$ cat src/rtl/rf_write_arbiter.sv
// rf_write_arbiter: round-robin arbitration of NREQ write requesters onto a
// single register-file write port. After reset, and on request, it runs an
// automatic clear that writes zero to addresses 1..2^AWL-1.
module rf_write_arbiter #(
  parameter int unsigned AWL  = 8,
  parameter int unsigned DWL  = 32,
  parameter int unsigned NREQ = 4
) (
  input  logic                      clk,
  input  logic                      rst,
  input  logic                      clr_req,
  input  logic [NREQ-1:0]           req_valid,
  input  logic [NREQ*AWL-1:0]       req_addr,
  input  logic [NREQ*DWL-1:0]       req_data,
  output logic [NREQ-1:0]           req_ready,
  output logic                      wen,
  output logic [AWL-1:0]            WA,
  output logic [DWL-1:0]            WD,
  output logic [$clog2(NREQ)-1:0]   grant_id,
  output logic                      busy
);

  localparam int unsigned IDW = $clog2(NREQ);

  typedef enum logic {
    CLEAR = 1'b0,
    ARB   = 1'b1
  } state_t;

  state_t           r_state;
  logic [AWL-1:0]   r_cnt;
  logic [IDW-1:0]   r_last;
  logic             r_wen;
  logic [AWL-1:0]   r_wa;
  logic [DWL-1:0]   r_wd;
  logic [IDW-1:0]   r_gid;
  logic             r_busy;

  state_t           w_state_nxt;
  logic [AWL-1:0]   w_cnt_nxt;
  logic [IDW-1:0]   w_last_nxt;
  logic             w_wen_nxt;
  logic [AWL-1:0]   w_wa_nxt;
  logic [DWL-1:0]   w_wd_nxt;
  logic [IDW-1:0]   w_gid_nxt;
  logic             w_busy_nxt;
  logic [NREQ-1:0]  w_ready;
  logic             w_found;
  logic [IDW-1:0]   w_sel;
  int unsigned      w_idx;
  logic [AWL-1:0]   w_sel_addr;
  logic [DWL-1:0]   w_sel_data;

  // Round-robin search starting one past the last granted requester.
  always_comb begin
    w_found = 1'b0;
    w_sel   = '0;
    w_idx   = 0;
    for (int unsigned k = 0; k < NREQ; k++) begin
      w_idx = (32'(r_last) + k + 1) % NREQ;
      if (!w_found && req_valid[IDW'(w_idx)]) begin
        w_found = 1'b1;
        w_sel   = IDW'(w_idx);
      end
    end
  end

  // Extract the selected requester's address and data payload.
  always_comb begin
    w_sel_addr = '0;
    w_sel_data = '0;
    for (int unsigned i = 0; i < NREQ; i++) begin
      if (IDW'(i) == w_sel) begin
        w_sel_addr = req_addr[i*AWL +: AWL];
        w_sel_data = req_data[i*DWL +: DWL];
      end
    end
  end

  // Next-state and next-output logic for the clear/arbitrate FSM.
  always_comb begin
    w_state_nxt = r_state;
    w_cnt_nxt   = r_cnt;
    w_last_nxt  = r_last;
    w_wen_nxt   = 1'b0;
    w_wa_nxt    = r_wa;
    w_wd_nxt    = r_wd;
    w_gid_nxt   = r_gid;
    w_busy_nxt  = 1'b0;
    w_ready     = '0;
    case (r_state)
      CLEAR: begin
        // Clear requests are ignored here; the sequence never restarts.
        w_wen_nxt  = 1'b1;
        w_wa_nxt   = r_cnt;
        w_wd_nxt   = '0;
        w_busy_nxt = 1'b1;
        if (r_cnt == {AWL{1'b1}}) begin
          w_state_nxt = ARB;
        end else begin
          w_cnt_nxt = r_cnt + AWL'(1);
        end
      end
      ARB: begin
        if (clr_req) begin
          w_state_nxt = CLEAR;
          w_cnt_nxt   = AWL'(1);
        end else if (w_found) begin
          w_ready[w_sel] = 1'b1;
          w_last_nxt     = w_sel;
          w_gid_nxt      = w_sel;
          // Address 0 is hard-wired zero: accept the request but suppress the write.
          if (w_sel_addr != '0) begin
            w_wen_nxt = 1'b1;
            w_wa_nxt  = w_sel_addr;
            w_wd_nxt  = w_sel_data;
          end
        end
      end
      default: begin
        w_state_nxt = CLEAR;
        w_cnt_nxt   = AWL'(1);
      end
    endcase
  end

  // State and registered outputs with synchronous reset.
  always_ff @(posedge clk) begin
    if (rst) begin
      r_state <= CLEAR;
      r_cnt   <= AWL'(1);
      r_last  <= IDW'(NREQ - 1);
      r_wen   <= 1'b0;
      r_wa    <= '0;
      r_wd    <= '0;
      r_gid   <= '0;
      r_busy  <= 1'b0;
    end else begin
      r_state <= w_state_nxt;
      r_cnt   <= w_cnt_nxt;
      r_last  <= w_last_nxt;
      r_wen   <= w_wen_nxt;
      r_wa    <= w_wa_nxt;
      r_wd    <= w_wd_nxt;
      r_gid   <= w_gid_nxt;
      r_busy  <= w_busy_nxt;
    end
  end

  // Ready is combinational and forced low while reset is held.
  assign req_ready = rst ? '0 : w_ready;
  assign wen       = r_wen;
  assign WA        = r_wa;
  assign WD        = r_wd;
  assign grant_id  = r_gid;
  assign busy      = r_busy;

endmodule

$ cat config.mk
export PLATFORM = ihp-sg13g2
export DESIGN_NAME = rf_write_arbiter
export DESIGN_NICKNAME = d
export VERILOG_FILES = /design/src/rtl/rf_write_arbiter.sv
export SDC_FILE = /design/constraint.sdc
export NUM_CORES = 1
export LEC_CHECK = 0
export ABC_AREA = 1
export BUFFER_PORTS_ARGS = -buffer_cell sg13g2_buf_2
export CORE_ASPECT_RATIO = 1.1
export CORE_MARGIN = 24
export CORE_UTILIZATION = 30
export CTS_CLUSTER_SIZE = 8
export DETAILED_ROUTE_END_ITERATION = 8
export GPL_TIMING_DRIVEN = 0
export SLEW_MARGIN = 20
export SYNTH_ARGS = -nofsm -noshare
export SYNTH_HDL_FRONTEND = slang
export SYNTH_SLANG_ARGS = --single-unit
$ cat constraint.sdc
create_clock -name clk -period 4.9 [get_ports clk]
set_clock_uncertainty 0.1 [all_clocks]
set_input_delay 0.735 -clock clk [delete_from_list [all_inputs] [get_ports clk]]
set_output_delay 0.735 -clock clk [all_outputs]
set_load 0.02 [all_outputs]
==> results of run 1 <==
-- worst max-delay path: stages --
cell,delay [ns]
buf_2,0.07
nand2_1,0.04
nand2_1,0.10
inv_1,0.05
nand2_1,0.06
nand2_1,0.04
nand2_1,0.06
nand3_1,0.05
nand2_2,0.14
nor2_2,0.13
buf_8,0.11
buf_1,0.25
nand2_1,0.12
nand2_2,0.05
nor2_2,0.05
nand2_1,0.04
nor2_1,0.04
nand2_2,0.06
buf_4,0.10
buf_1,0.17
buf_4,0.15
buf_1,0.16
nand3_1,0.13
a21oi_1,0.09
-- through the flow --
stage,util,cells,instance area [um^2],total power [mW],setup WS (ns)
4_1_cts,0.429,860,9960,1.05,1.84
3_5_place_dp,0.419,850,9750,0.798,1.65
3_3_place_gp,0.407,809,9450,0.787,2.17
2_1_floorplan,-,595,7510,0.708,2.46
6_report,0.429,860,9960,1.05,1.85
5_1_grt,0.429,860,9960,1.09,1.58
-- registers in the layout, summed over array words and instances (netlist names) --
| register | flops |
|---|---|
| grant_id | 2 |
| WA | 8 |
| busy | 1 |
| WD | 32 |
| r_cnt | 8 |
| wen | 1 |
| r_state | 1 |
| r_last | 2 |
-- logic make-up (layout without fill, tap and decap cells) --
kind of cell    Yosys count  in the layout  share of synthesized area
simple gates            281            281                      0.332
compound gates          129            129                      0.181
buf+inv                  73            338                      0.104
flops                    55             55                      0.379
xor+xnor                  2              2                    0.00408
other cells               1             55                    0.00102
-- per-layer routing --
metal / track usage / part of all wire / vias up
Metal1: - / - / 2496
Metal2: 0.222 / 0.58 / 2208
Metal3: 0.121 / 0.40 / 93
Metal4: 0 / 0.026 / 2
Metal5: 0 / 0.00031 / -
-- layout make-up --
cell class                      count  area (um^2)
Fill cell                        1548        13300
Multi-Input combinational cell    412         3680
Sequential cell                    55         2690
Timing Repair Buffer              255         2240
Buffer                             44          566
Tie cell                           55          399
Clock buffer                        9          212
Inverter                           29          171
Clock inverter                      1         5.44
-- worst min-delay path by stage --
stage                        start       end  slack (ns)
final                       WD[27]    WD[27]        0.19
after global routing        WD[30]    WD[30]        0.21
after CTS                   WD[29]    WD[29]        0.19
after detailed placement    WD[29]    WD[29]        0.18
after global placement      WD[27]    WD[27]        0.18
after floorplan           r_cnt[6]  r_cnt[6]        0.17
-- synth_stat cells --
library cell  count  share of area
a21oi_1          53          0.068
a22oi_1          65          0.099
buf_1            22          0.022
buf_16            1         0.0064
buf_2             3         0.0038
buf_4            10          0.020
buf_8             8          0.027
dfrbpq_1         55           0.38
inv_1            28          0.021
inv_8             1         0.0026
nand2_1         127           0.13
nand2_2          21          0.032
nand2b_1          4         0.0051
nand3_1          83           0.11
nand4_1           3         0.0046
nor2_1           22          0.022
nor2_2           14          0.021
nor2b_1           1         0.0013
nor2b_2           1         0.0018
nor3_1            3         0.0038
nor3_2            1         0.0023
nor4_1            1         0.0015
o21ai_1          11          0.014
tiehi             1         0.0010
xnor2_1           1         0.0020
xor2_1            1         0.0020
-- report_power, final --
part	switching (mW)	internal, mW
Clock	0.117	0.136
Combinational	0.100	0.0798
Sequential	0.00190	0.609
Total	0.219	0.825
==> results.md, run 1 <==
- Worst slew pin tran: 0.342 ns
- Routed wl Metal3: 10.4 mm
- Period utilization: 0.622
- Post-Synthesis Cells: 541
- R2R cell count: 24
- Die area: 0.0408 mm^2
- Fin crit period: 3.05 ns
- Synthesized cell area: 0.00712 mm^2
- Tap Count: 0
- Final setup TNS: 0 ns
- Clk Tree Root Cell: buf_8
- Worst reg2reg path endpoint: WD[1]
- Die width: 195 um
- Fmax: 328 MHz
- First drt pass iteration count: 4
- Pins over their fanout limit: 0
- Yosys warns: 1
- CTS resizes: 0
- Worst reg-to-reg setup slack: 1.91 ns
- Required @ worst endpoint: 4.85 ns
- Final Hold Slack: 0.190 ns
- GRT overflow: 0
- MaxCap Viol Count: 0
- DR DRC count: 0
- Max clock buf depth: 2
- Slew Viols, Final: 0
- Final hold violations: 0
- Global-route usage over all layers: 0.0830
- Setup crit start kind: input pin
- Vias in the first global route: 4905
- Peak VDD IR: 2.11 mV
- Most frequent cells in the layout: buf_2, nand2_1, nand3_1
- Clk slew on worst S/H paths: 0.03 ns
- RR Startpoint: r_last[0]
- First-pass GRT wire length: 37.6 mm
- Core Rows: 42
- Setup-failing EPs final: 0
- Share of cells above drive strength 1: 0.329
- Yosys cell types: 26
- Diode count: 0
- Initial antenna violation count: 0
- Cts bufs inserted: 9
- Die Y: 210 um
- CP Max Fanout: 8
- Detailed Route WL: 26.2 mm
- Fin nets: 1028
- Via/cell ratio: 5.58
- Share of the yosys chip area belonging to registers: 0.379
- CTS sink cnt: 55
- Critical path type: in -> reg
- WHS Path Cells: 2
- Initial core utilization: 0.306
- Hold-fix buffers, CTS: 0
- Critical Path End: WD[1]
- Post-DP HPWL: 22.6 mm
- Area grow syn2layout: 40.0%
- Worst slew margin: 0.864
- Clk Latency, worst-skew pair: 0.18 ns
- Arrival @ worst endpoint: 3.00 ns
- Metal4 WL: 674 um
- Status: finished clean
- Crit. Startpoint: req_valid[3]
- Routability cong.: 0.571
- RSZ-0062 raised after global routing: no
- CTS H-tree lvls: 3
- Worst Hold Class: reg -> reg
- Seq cells post-synth: 55
- Largest net degree at the start of global routing: 9
- P_leak: 867 nW
- # port buffers: 214
- CTS tree: built
- # IOs: 215
- Vias post-DR: 4799
- Post-CTS repair timing setup buffer count: 0
- Commonest non-fill, non-tap cell in the layout: buf_2
- Mean area per synthesized cell: 13.2 um^2
- Pwr dens: 105 mW/mm^2
- Routed Antenna Nets: 0
- WL per Instance: 30.4 um
- Core area: 0.0232 mm^2
- Setup crit end kind: flop
- WL Metal2: 15.1 mm
- Initial DRC Count: 223
Note: power is estimated with default switching activity, not from simulation.
==> run 2, diff against run 1 <==
Clock period 4.9 ns to 2.9 ns, I/O delays scaled along.
==> run 2 against run 1 <==
  * Via count is 0.33% higher
  * Largest power group unchanged
  * Non-clock buffer count is 3 higher
  * Final area is 0.47% higher
  * Global-route usage stayed put
  * First-iteration DRC count is 5.8% higher
  * Die area stayed put
  * Combinational power is 72% higher
  * Cell count is 0.35% higher
  * Sequential power is 69% higher
  * Worst setup slack worse by 1.6 ns
  * Power is 69% higher
  * Core utilization is 0.20 points higher
==> results.md, run 2 (same netlist as run 1, synthesis figures left out) <==
- Status: finished clean
- Diode count: 0 (unchanged)
- Worst Hold Class: reg -> reg
- Crit-path leading delay family: buffers and inverters
- Fill cells: 1547 (-0.065%)
- Cts bufs inserted: 9 (unchanged)
- Via/cell ratio: 5.58 (about the same)
- Largest net degree at the start of global routing: 9 (unchanged)
- Clk Tree Root Cell: buf_8
- Routability cong.: 0.571 (unchanged)
- Period utilization: 0.915
- CTS H-tree lvls: 3 (unchanged)
- DR DRC count: 0 (unchanged)
- First-pass GRT wire length: 37.6 mm (about the same)
- CP Buf/Inv Count: 10 (+2)
- Routed Antenna Nets: 0 (unchanged)
- Area grow syn2layout: 40.7%
- Worst slew margin: 0.858 (-0.00582)
- Detailed Route WL: 26.2 mm (+0.12%)
- Fin crit period: 2.65 ns
- WL per Instance: 30.3 um (-0.23%)
- Post-DP HPWL: 22.6 mm (unchanged)
- Critical path type: reg -> reg
- Final setup TNS: 0 ns (unchanged)
- P_leak: 865 nW (-0.27%)
- CTS tree: built
- Most frequent cells in the layout: buf_2, nand2_1, nand3_1
- Fin nets: 1031 (+0.29%)
- Max clock buf depth: 2 (unchanged)
- Die width: 195 um (unchanged)
- Commonest non-fill, non-tap cell in the layout: buf_2
- Clk slew on worst S/H paths: 0.03 ns (about the same)
- Fmax: 377 MHz
- Arrival @ worst endpoint: 2.61 ns (-0.39 ns)
- Pins over their fanout limit: 0 (unchanged)
- # IOs: 215 (unchanged)
- Share of cells above drive strength 1: 0.341 (+0.0116)
- # port buffers: 214 (unchanged)
- Cell Int Power: 1.40 mW (+69%)
- Final Hold Slack: 0.188 ns (-0.00168 ns)
- RSZ-0062 raised after global routing: no
- Final hold violations: 0 (unchanged)
- Reg area: 0.00269 mm^2 (unchanged)
- Slew Viols, Final: 0 (unchanged)
- Core Rows: 42 (unchanged)
- CP max stage delay: 0.19 ns (-0.06 ns)
- P_sw: 0.372 mW (+70%)
- Clk pwr share: 0.242 (about the same)
- Gate power share: 0.175 (+0.003)
- Vias post-DR: 4815 (+0.33%)
- Peak VDD IR: 3.22 mV (+53%)
- GRT overflow: 0 (unchanged)
- CTS sink cnt: 55 (unchanged)
- Die area: 0.0408 mm^2 (unchanged)
- Core area: 0.0232 mm^2 (unchanged)
- Setup crit end kind: flop
- MaxCap Viol Count: 0 (unchanged)
- Area of the multi-input gates: 0.00368 mm^2 (unchanged)
- Clk Latency, worst-skew pair: 0.18 ns (about the same)
- First drt pass iteration count: 4 (unchanged)
- Global-route usage over all layers: 0.0830 (unchanged)
- CP Max Fanout: 8 (unchanged)
- Initial antenna violation count: 0 (unchanged)
- Die Y: 210 um (unchanged)
- Sw frac: 0.210 (+0.000574)
- Vias in the first global route: 4906 (+0.020%)
- Initial DRC Count: 236 (+5.8%)
- Hold-fix buffers, CTS: 0 (unchanged)
- Setup crit start kind: flop
- Reg power frac: 0.583 (-0.002)
- Initial core utilization: 0.306 (unchanged)
- Worst slew pin tran: 0.356 ns (+0.0146 ns)
- Setup-failing EPs final: 0 (unchanged)
- Max FFs per register: 32 (unchanged)
- Pwr dens: 177 mW/mm^2 (+69%)
- Required @ worst endpoint: 2.85 ns (-2.00 ns)
- Tap Count: 0 (unchanged)
- CP max stage cell: dfrbpq_1
run 2: changes by cell type in the layout (fill, tap and decap cells not counted):
| cell | delta |
|---|---|
| buf_4 | +1 |
| buf_1 | -8 |
| buf_2 | +10 |
run 2: metrics by stage:
| step | total power, mW | setup WS (ns) | instance area [um^2] | cells | util |
|---|---|---|---|---|---|
| final | 1.77 | 0.247 | 10000 | 863 | 0.431 |
| after detailed placement | 1.35 | -0.0997 | 9750 | 850 | 0.419 |
| after global placement | 1.33 | 0.468 | 9450 | 809 | 0.407 |
| after floorplan | 1.20 | 0.929 | 7510 | 595 | - |
| after global routing | 1.84 | 0.0198 | 10000 | 863 | 0.431 |
| after CTS | 1.78 | 0.0856 | 9970 | 860 | 0.429 |
run 2: layer usage:
layer,GRT usage,wire length (um),up-vias
Metal1,-,-,2501
Metal2,0.222,15300,2232
Metal3,0.121,10500,82
Metal4,0,450,0
Metal5,0,0,-
run 2: layout make-up:
type / count / area share
plain buffers: 44 / 0.0565
clock inverters: 1 / 0.000544
multi-input cells: 412 / 0.367
repair buffers: 258 / 0.228
tie cells: 55 / 0.0399
inverters: 29 / 0.0170
clock buffers: 9 / 0.0212
flip-flops and latches: 55 / 0.269
run 2: power groups by stage:
stage | logic, mW | clock network, mW | registers [mW]
floorplan | 0.152 | 0 | 1.04
global placement | 0.288 | 0 | 1.04
detailed placement | 0.305 | 0 | 1.04
CTS | 0.307 | 0.437 | 1.03
global route | 0.343 | 0.463 | 1.03
finish | 0.310 | 0.429 | 1.03
run 2: tightest hold or removal path, stage by stage (launching register included):
cell and delay, ns:
dfrbpq_1 0.18, inv_1 0.03, a21oi_1 0.05
run 2: final timing paths:
kind	start	to	slack [ns]	depth (start not counted)
setup / recovery	r_last[0]	WD[1]	0.25	25
hold / removal	WD[30]	WD[30]	0.19	2
setup reg to reg	r_last[0]	WD[1]	0.25	25
hold reg to reg	WD[30]	WD[30]	0.19	2
run 2: what timing repair did:
action	4_1_cts	5_1_grt
endpoints found under the setup margin	8	27
resized for setup	4	6
pin swaps	0	0
setup buffers	0	3
==> run 3, diff against run 2 <==
Settings changed: CORE_ASPECT_RATIO 1.1 to 1.2.
==> run 3 against run 2 <==
  * Sequential power about the same
  * Final area decreased by 0.29%
  * Largest cell class unchanged
  * Hold slack improved by 0.0017 ns
  * Worst setup slack got worse by 0.0032 ns
==> results.md, run 3 (same netlist as run 1, synthesis figures left out) <==
- Routed wl Metal3: 10.9 mm (+4.1%)
- Setup-failing EPs final: 0 (unchanged)
- Clk Tree Root Cell: buf_8
- Setup crit end kind: flop
- Slew Viols, Final: 0 (unchanged)
- Final Hold Slack: 0.190 ns (+0.00172 ns)
- Fill cells: 1505 (-2.7%)
- Share of cells above drive strength 1: 0.337 (-0.00346)
- Final hold violations: 0 (unchanged)
- Core area: 0.0228 mm^2 (-2.0%)
- Area of the multi-input gates: 0.00368 mm^2 (unchanged)
- Die width: 189 um (-3.2%)
- First drt pass iteration count: 4 (unchanged)
- CTS tree: built
- Status: finished clean
- Initial core utilization: 0.312 (+0.00619)
- Worst Hold Class: reg -> reg
- Largest net degree at the start of global routing: 9 (unchanged)
- Die area: 0.0409 mm^2 (+0.11%)
- WL per Instance: 30.2 um (-0.59%)
- Clk Latency, worst-skew pair: 0.17 ns (about the same)
- DR DRC count: 0 (unchanged)
- Cts bufs inserted: 9 (unchanged)
- Post-DP HPWL: 22.6 mm (+0.11%)
- WL Metal2: 14.4 mm (-5.9%)
- P_leak: 838 nW (-3.1%)
- Vias post-DR: 4787 (-0.58%)
- Fmax: 376 MHz (-0.12%)
- Worst slew pin tran: 0.348 ns (-0.00865 ns)
- First-pass GRT wire length: 36.9 mm (-1.9%)
- # IOs: 215 (unchanged)
- RSZ-0062 raised after global routing: no
- MaxCap Viol Count: 0 (unchanged)
- Setup crit start kind: flop
- Via/cell ratio: 5.57 (-0.23%)
- Metal4 WL: 687 um (+53%)
- Tap Count: 0 (unchanged)
- Clk slew on worst S/H paths: 0.03 ns (about the same)
- # port buffers: 214 (unchanged)
- Most frequent cells in the layout: buf_2, nand2_1, nand3_1
- CTS sink cnt: 55 (unchanged)
- Die Y: 217 um (+3.4%)
- Period utilization: 0.916 (+0.00111)
- Max FFs per register: 32 (unchanged)
- Post-CTS repair timing setup buffer count: 0 (unchanged)
- GRT overflow: 0 (unchanged)
- Fin nets: 1028 (-0.29%)
- Reg area: 0.00269 mm^2 (unchanged)
- Global-route usage over all layers: 0.0823 (-0.000671)
- Vias in the first global route: 4757 (-3.0%)
- Initial DRC Count: 196 (-17%)
- Area grow syn2layout: 40.3%
- Worst slew margin: 0.861 (+0.00345)
- Core Rows: 43 (+2.4%)
- Commonest non-fill, non-tap cell in the layout: buf_2
- Max clock buf depth: 2 (unchanged)
- Fin crit period: 2.66 ns (+0.00322 ns)
- Routed Antenna Nets: 0 (unchanged)
- Diode count: 0 (unchanged)
- Detailed Route WL: 25.9 mm (-0.94%)
- Non-filler cells, final: 860 (-0.35%)
- Arrival @ worst endpoint: 2.60 ns (about the same)
- Routability cong.: 0.621 (+8.7%)
- Initial antenna violation count: 0 (unchanged)
- Critical path type: reg -> reg
- CP Max Fanout: 8 (unchanged)
- Peak VDD IR: 3.48 mV (+8.1%)
- CTS H-tree lvls: 3 (unchanged)
- Placed instance count: 850 (unchanged)
- Pins over their fanout limit: 0 (unchanged)
- Pwr dens: 176 mW/mm^2 (-0.49%)
- Required @ worst endpoint: 2.85 ns (about the same)
==> run 3: power by group <==
group | internal (mW) | switching (mW) | total (mW)
registers | 1.03 | 0.00328 | 1.03
clock network | 0.230 | 0.187 | 0.418
logic | 0.137 | 0.170 | 0.306
total | 1.40 | 0.360 | 1.76
==> run 3: routing by layer <==
layer	vias to the layer above	share of wire	global-route usage
Metal1	2491	-	-
Metal2	2196	0.55	0.213
Metal3	100	0.42	0.124
Metal4	0	0.026	0.00172
Metal5	-	0	0
==> run 3: area by class of cell <==
class	count	share of cell area
Multi-Input combinational cell	412	0.368
Buffer	44	0.0567
Clock buffer	9	0.0213
Inverter	29	0.0171
Timing Repair Buffer	255	0.226
Sequential cell	55	0.270
Clock inverter	1	0.000545
Tie cell	55	0.0400
==> run 3: through the flow <==
stage          area (um^2)  total power, mW  utilization  setup TNS [ns]  setup slack, ns
5_1_grt               9980             1.83        0.438               0          0.00160
6_report              9980             1.76        0.438               0            0.243
2_1_floorplan         7510             1.20            -               0            0.929
3_3_place_gp          9450             1.33        0.415               0            0.474
4_1_cts               9970             1.77        0.437               0           0.0126
3_5_place_dp          9750             1.35        0.428          -0.186          -0.0489
==> run 3: worst paths after layout <==
kind                            startpoint      to  slack (ns)  cells past startpoint
worst min register to register      WD[30]  WD[30]        0.19                      2
worst max-delay path             r_last[0]  WD[25]        0.24                     24
worst max register to register   r_last[0]  WD[25]        0.24                     24
worst min-delay path                WD[30]  WD[30]        0.19                      2
==> run 3: worst max-delay path, cell delays in order, from the launching register on <==
cell,delay (ns)
dfrbpq_1,0.19
buf_8,0.09
buf_16,0.07
buf_2,0.13
xnor2_1,0.14
nor2_1,0.07
o21ai_1,0.13
nand2_1,0.09
nor2b_2,0.07
buf_8,0.09
nor2_2,0.05
buf_8,0.09
buf_2,0.15
nand2_1,0.07
nand2_2,0.05
nor2_2,0.09
nand2_1,0.06
nor2_1,0.10
nand2_2,0.12
nand2_2,0.06
buf_8,0.09
buf_8,0.07
buf_1,0.15
nand3_1,0.11
a21oi_1,0.09
==> run 3: timing repair <==
action,in CTS,in global routing
hold buffers,0,0
resized for setup,1,7
setup endpoints to repair,8,35
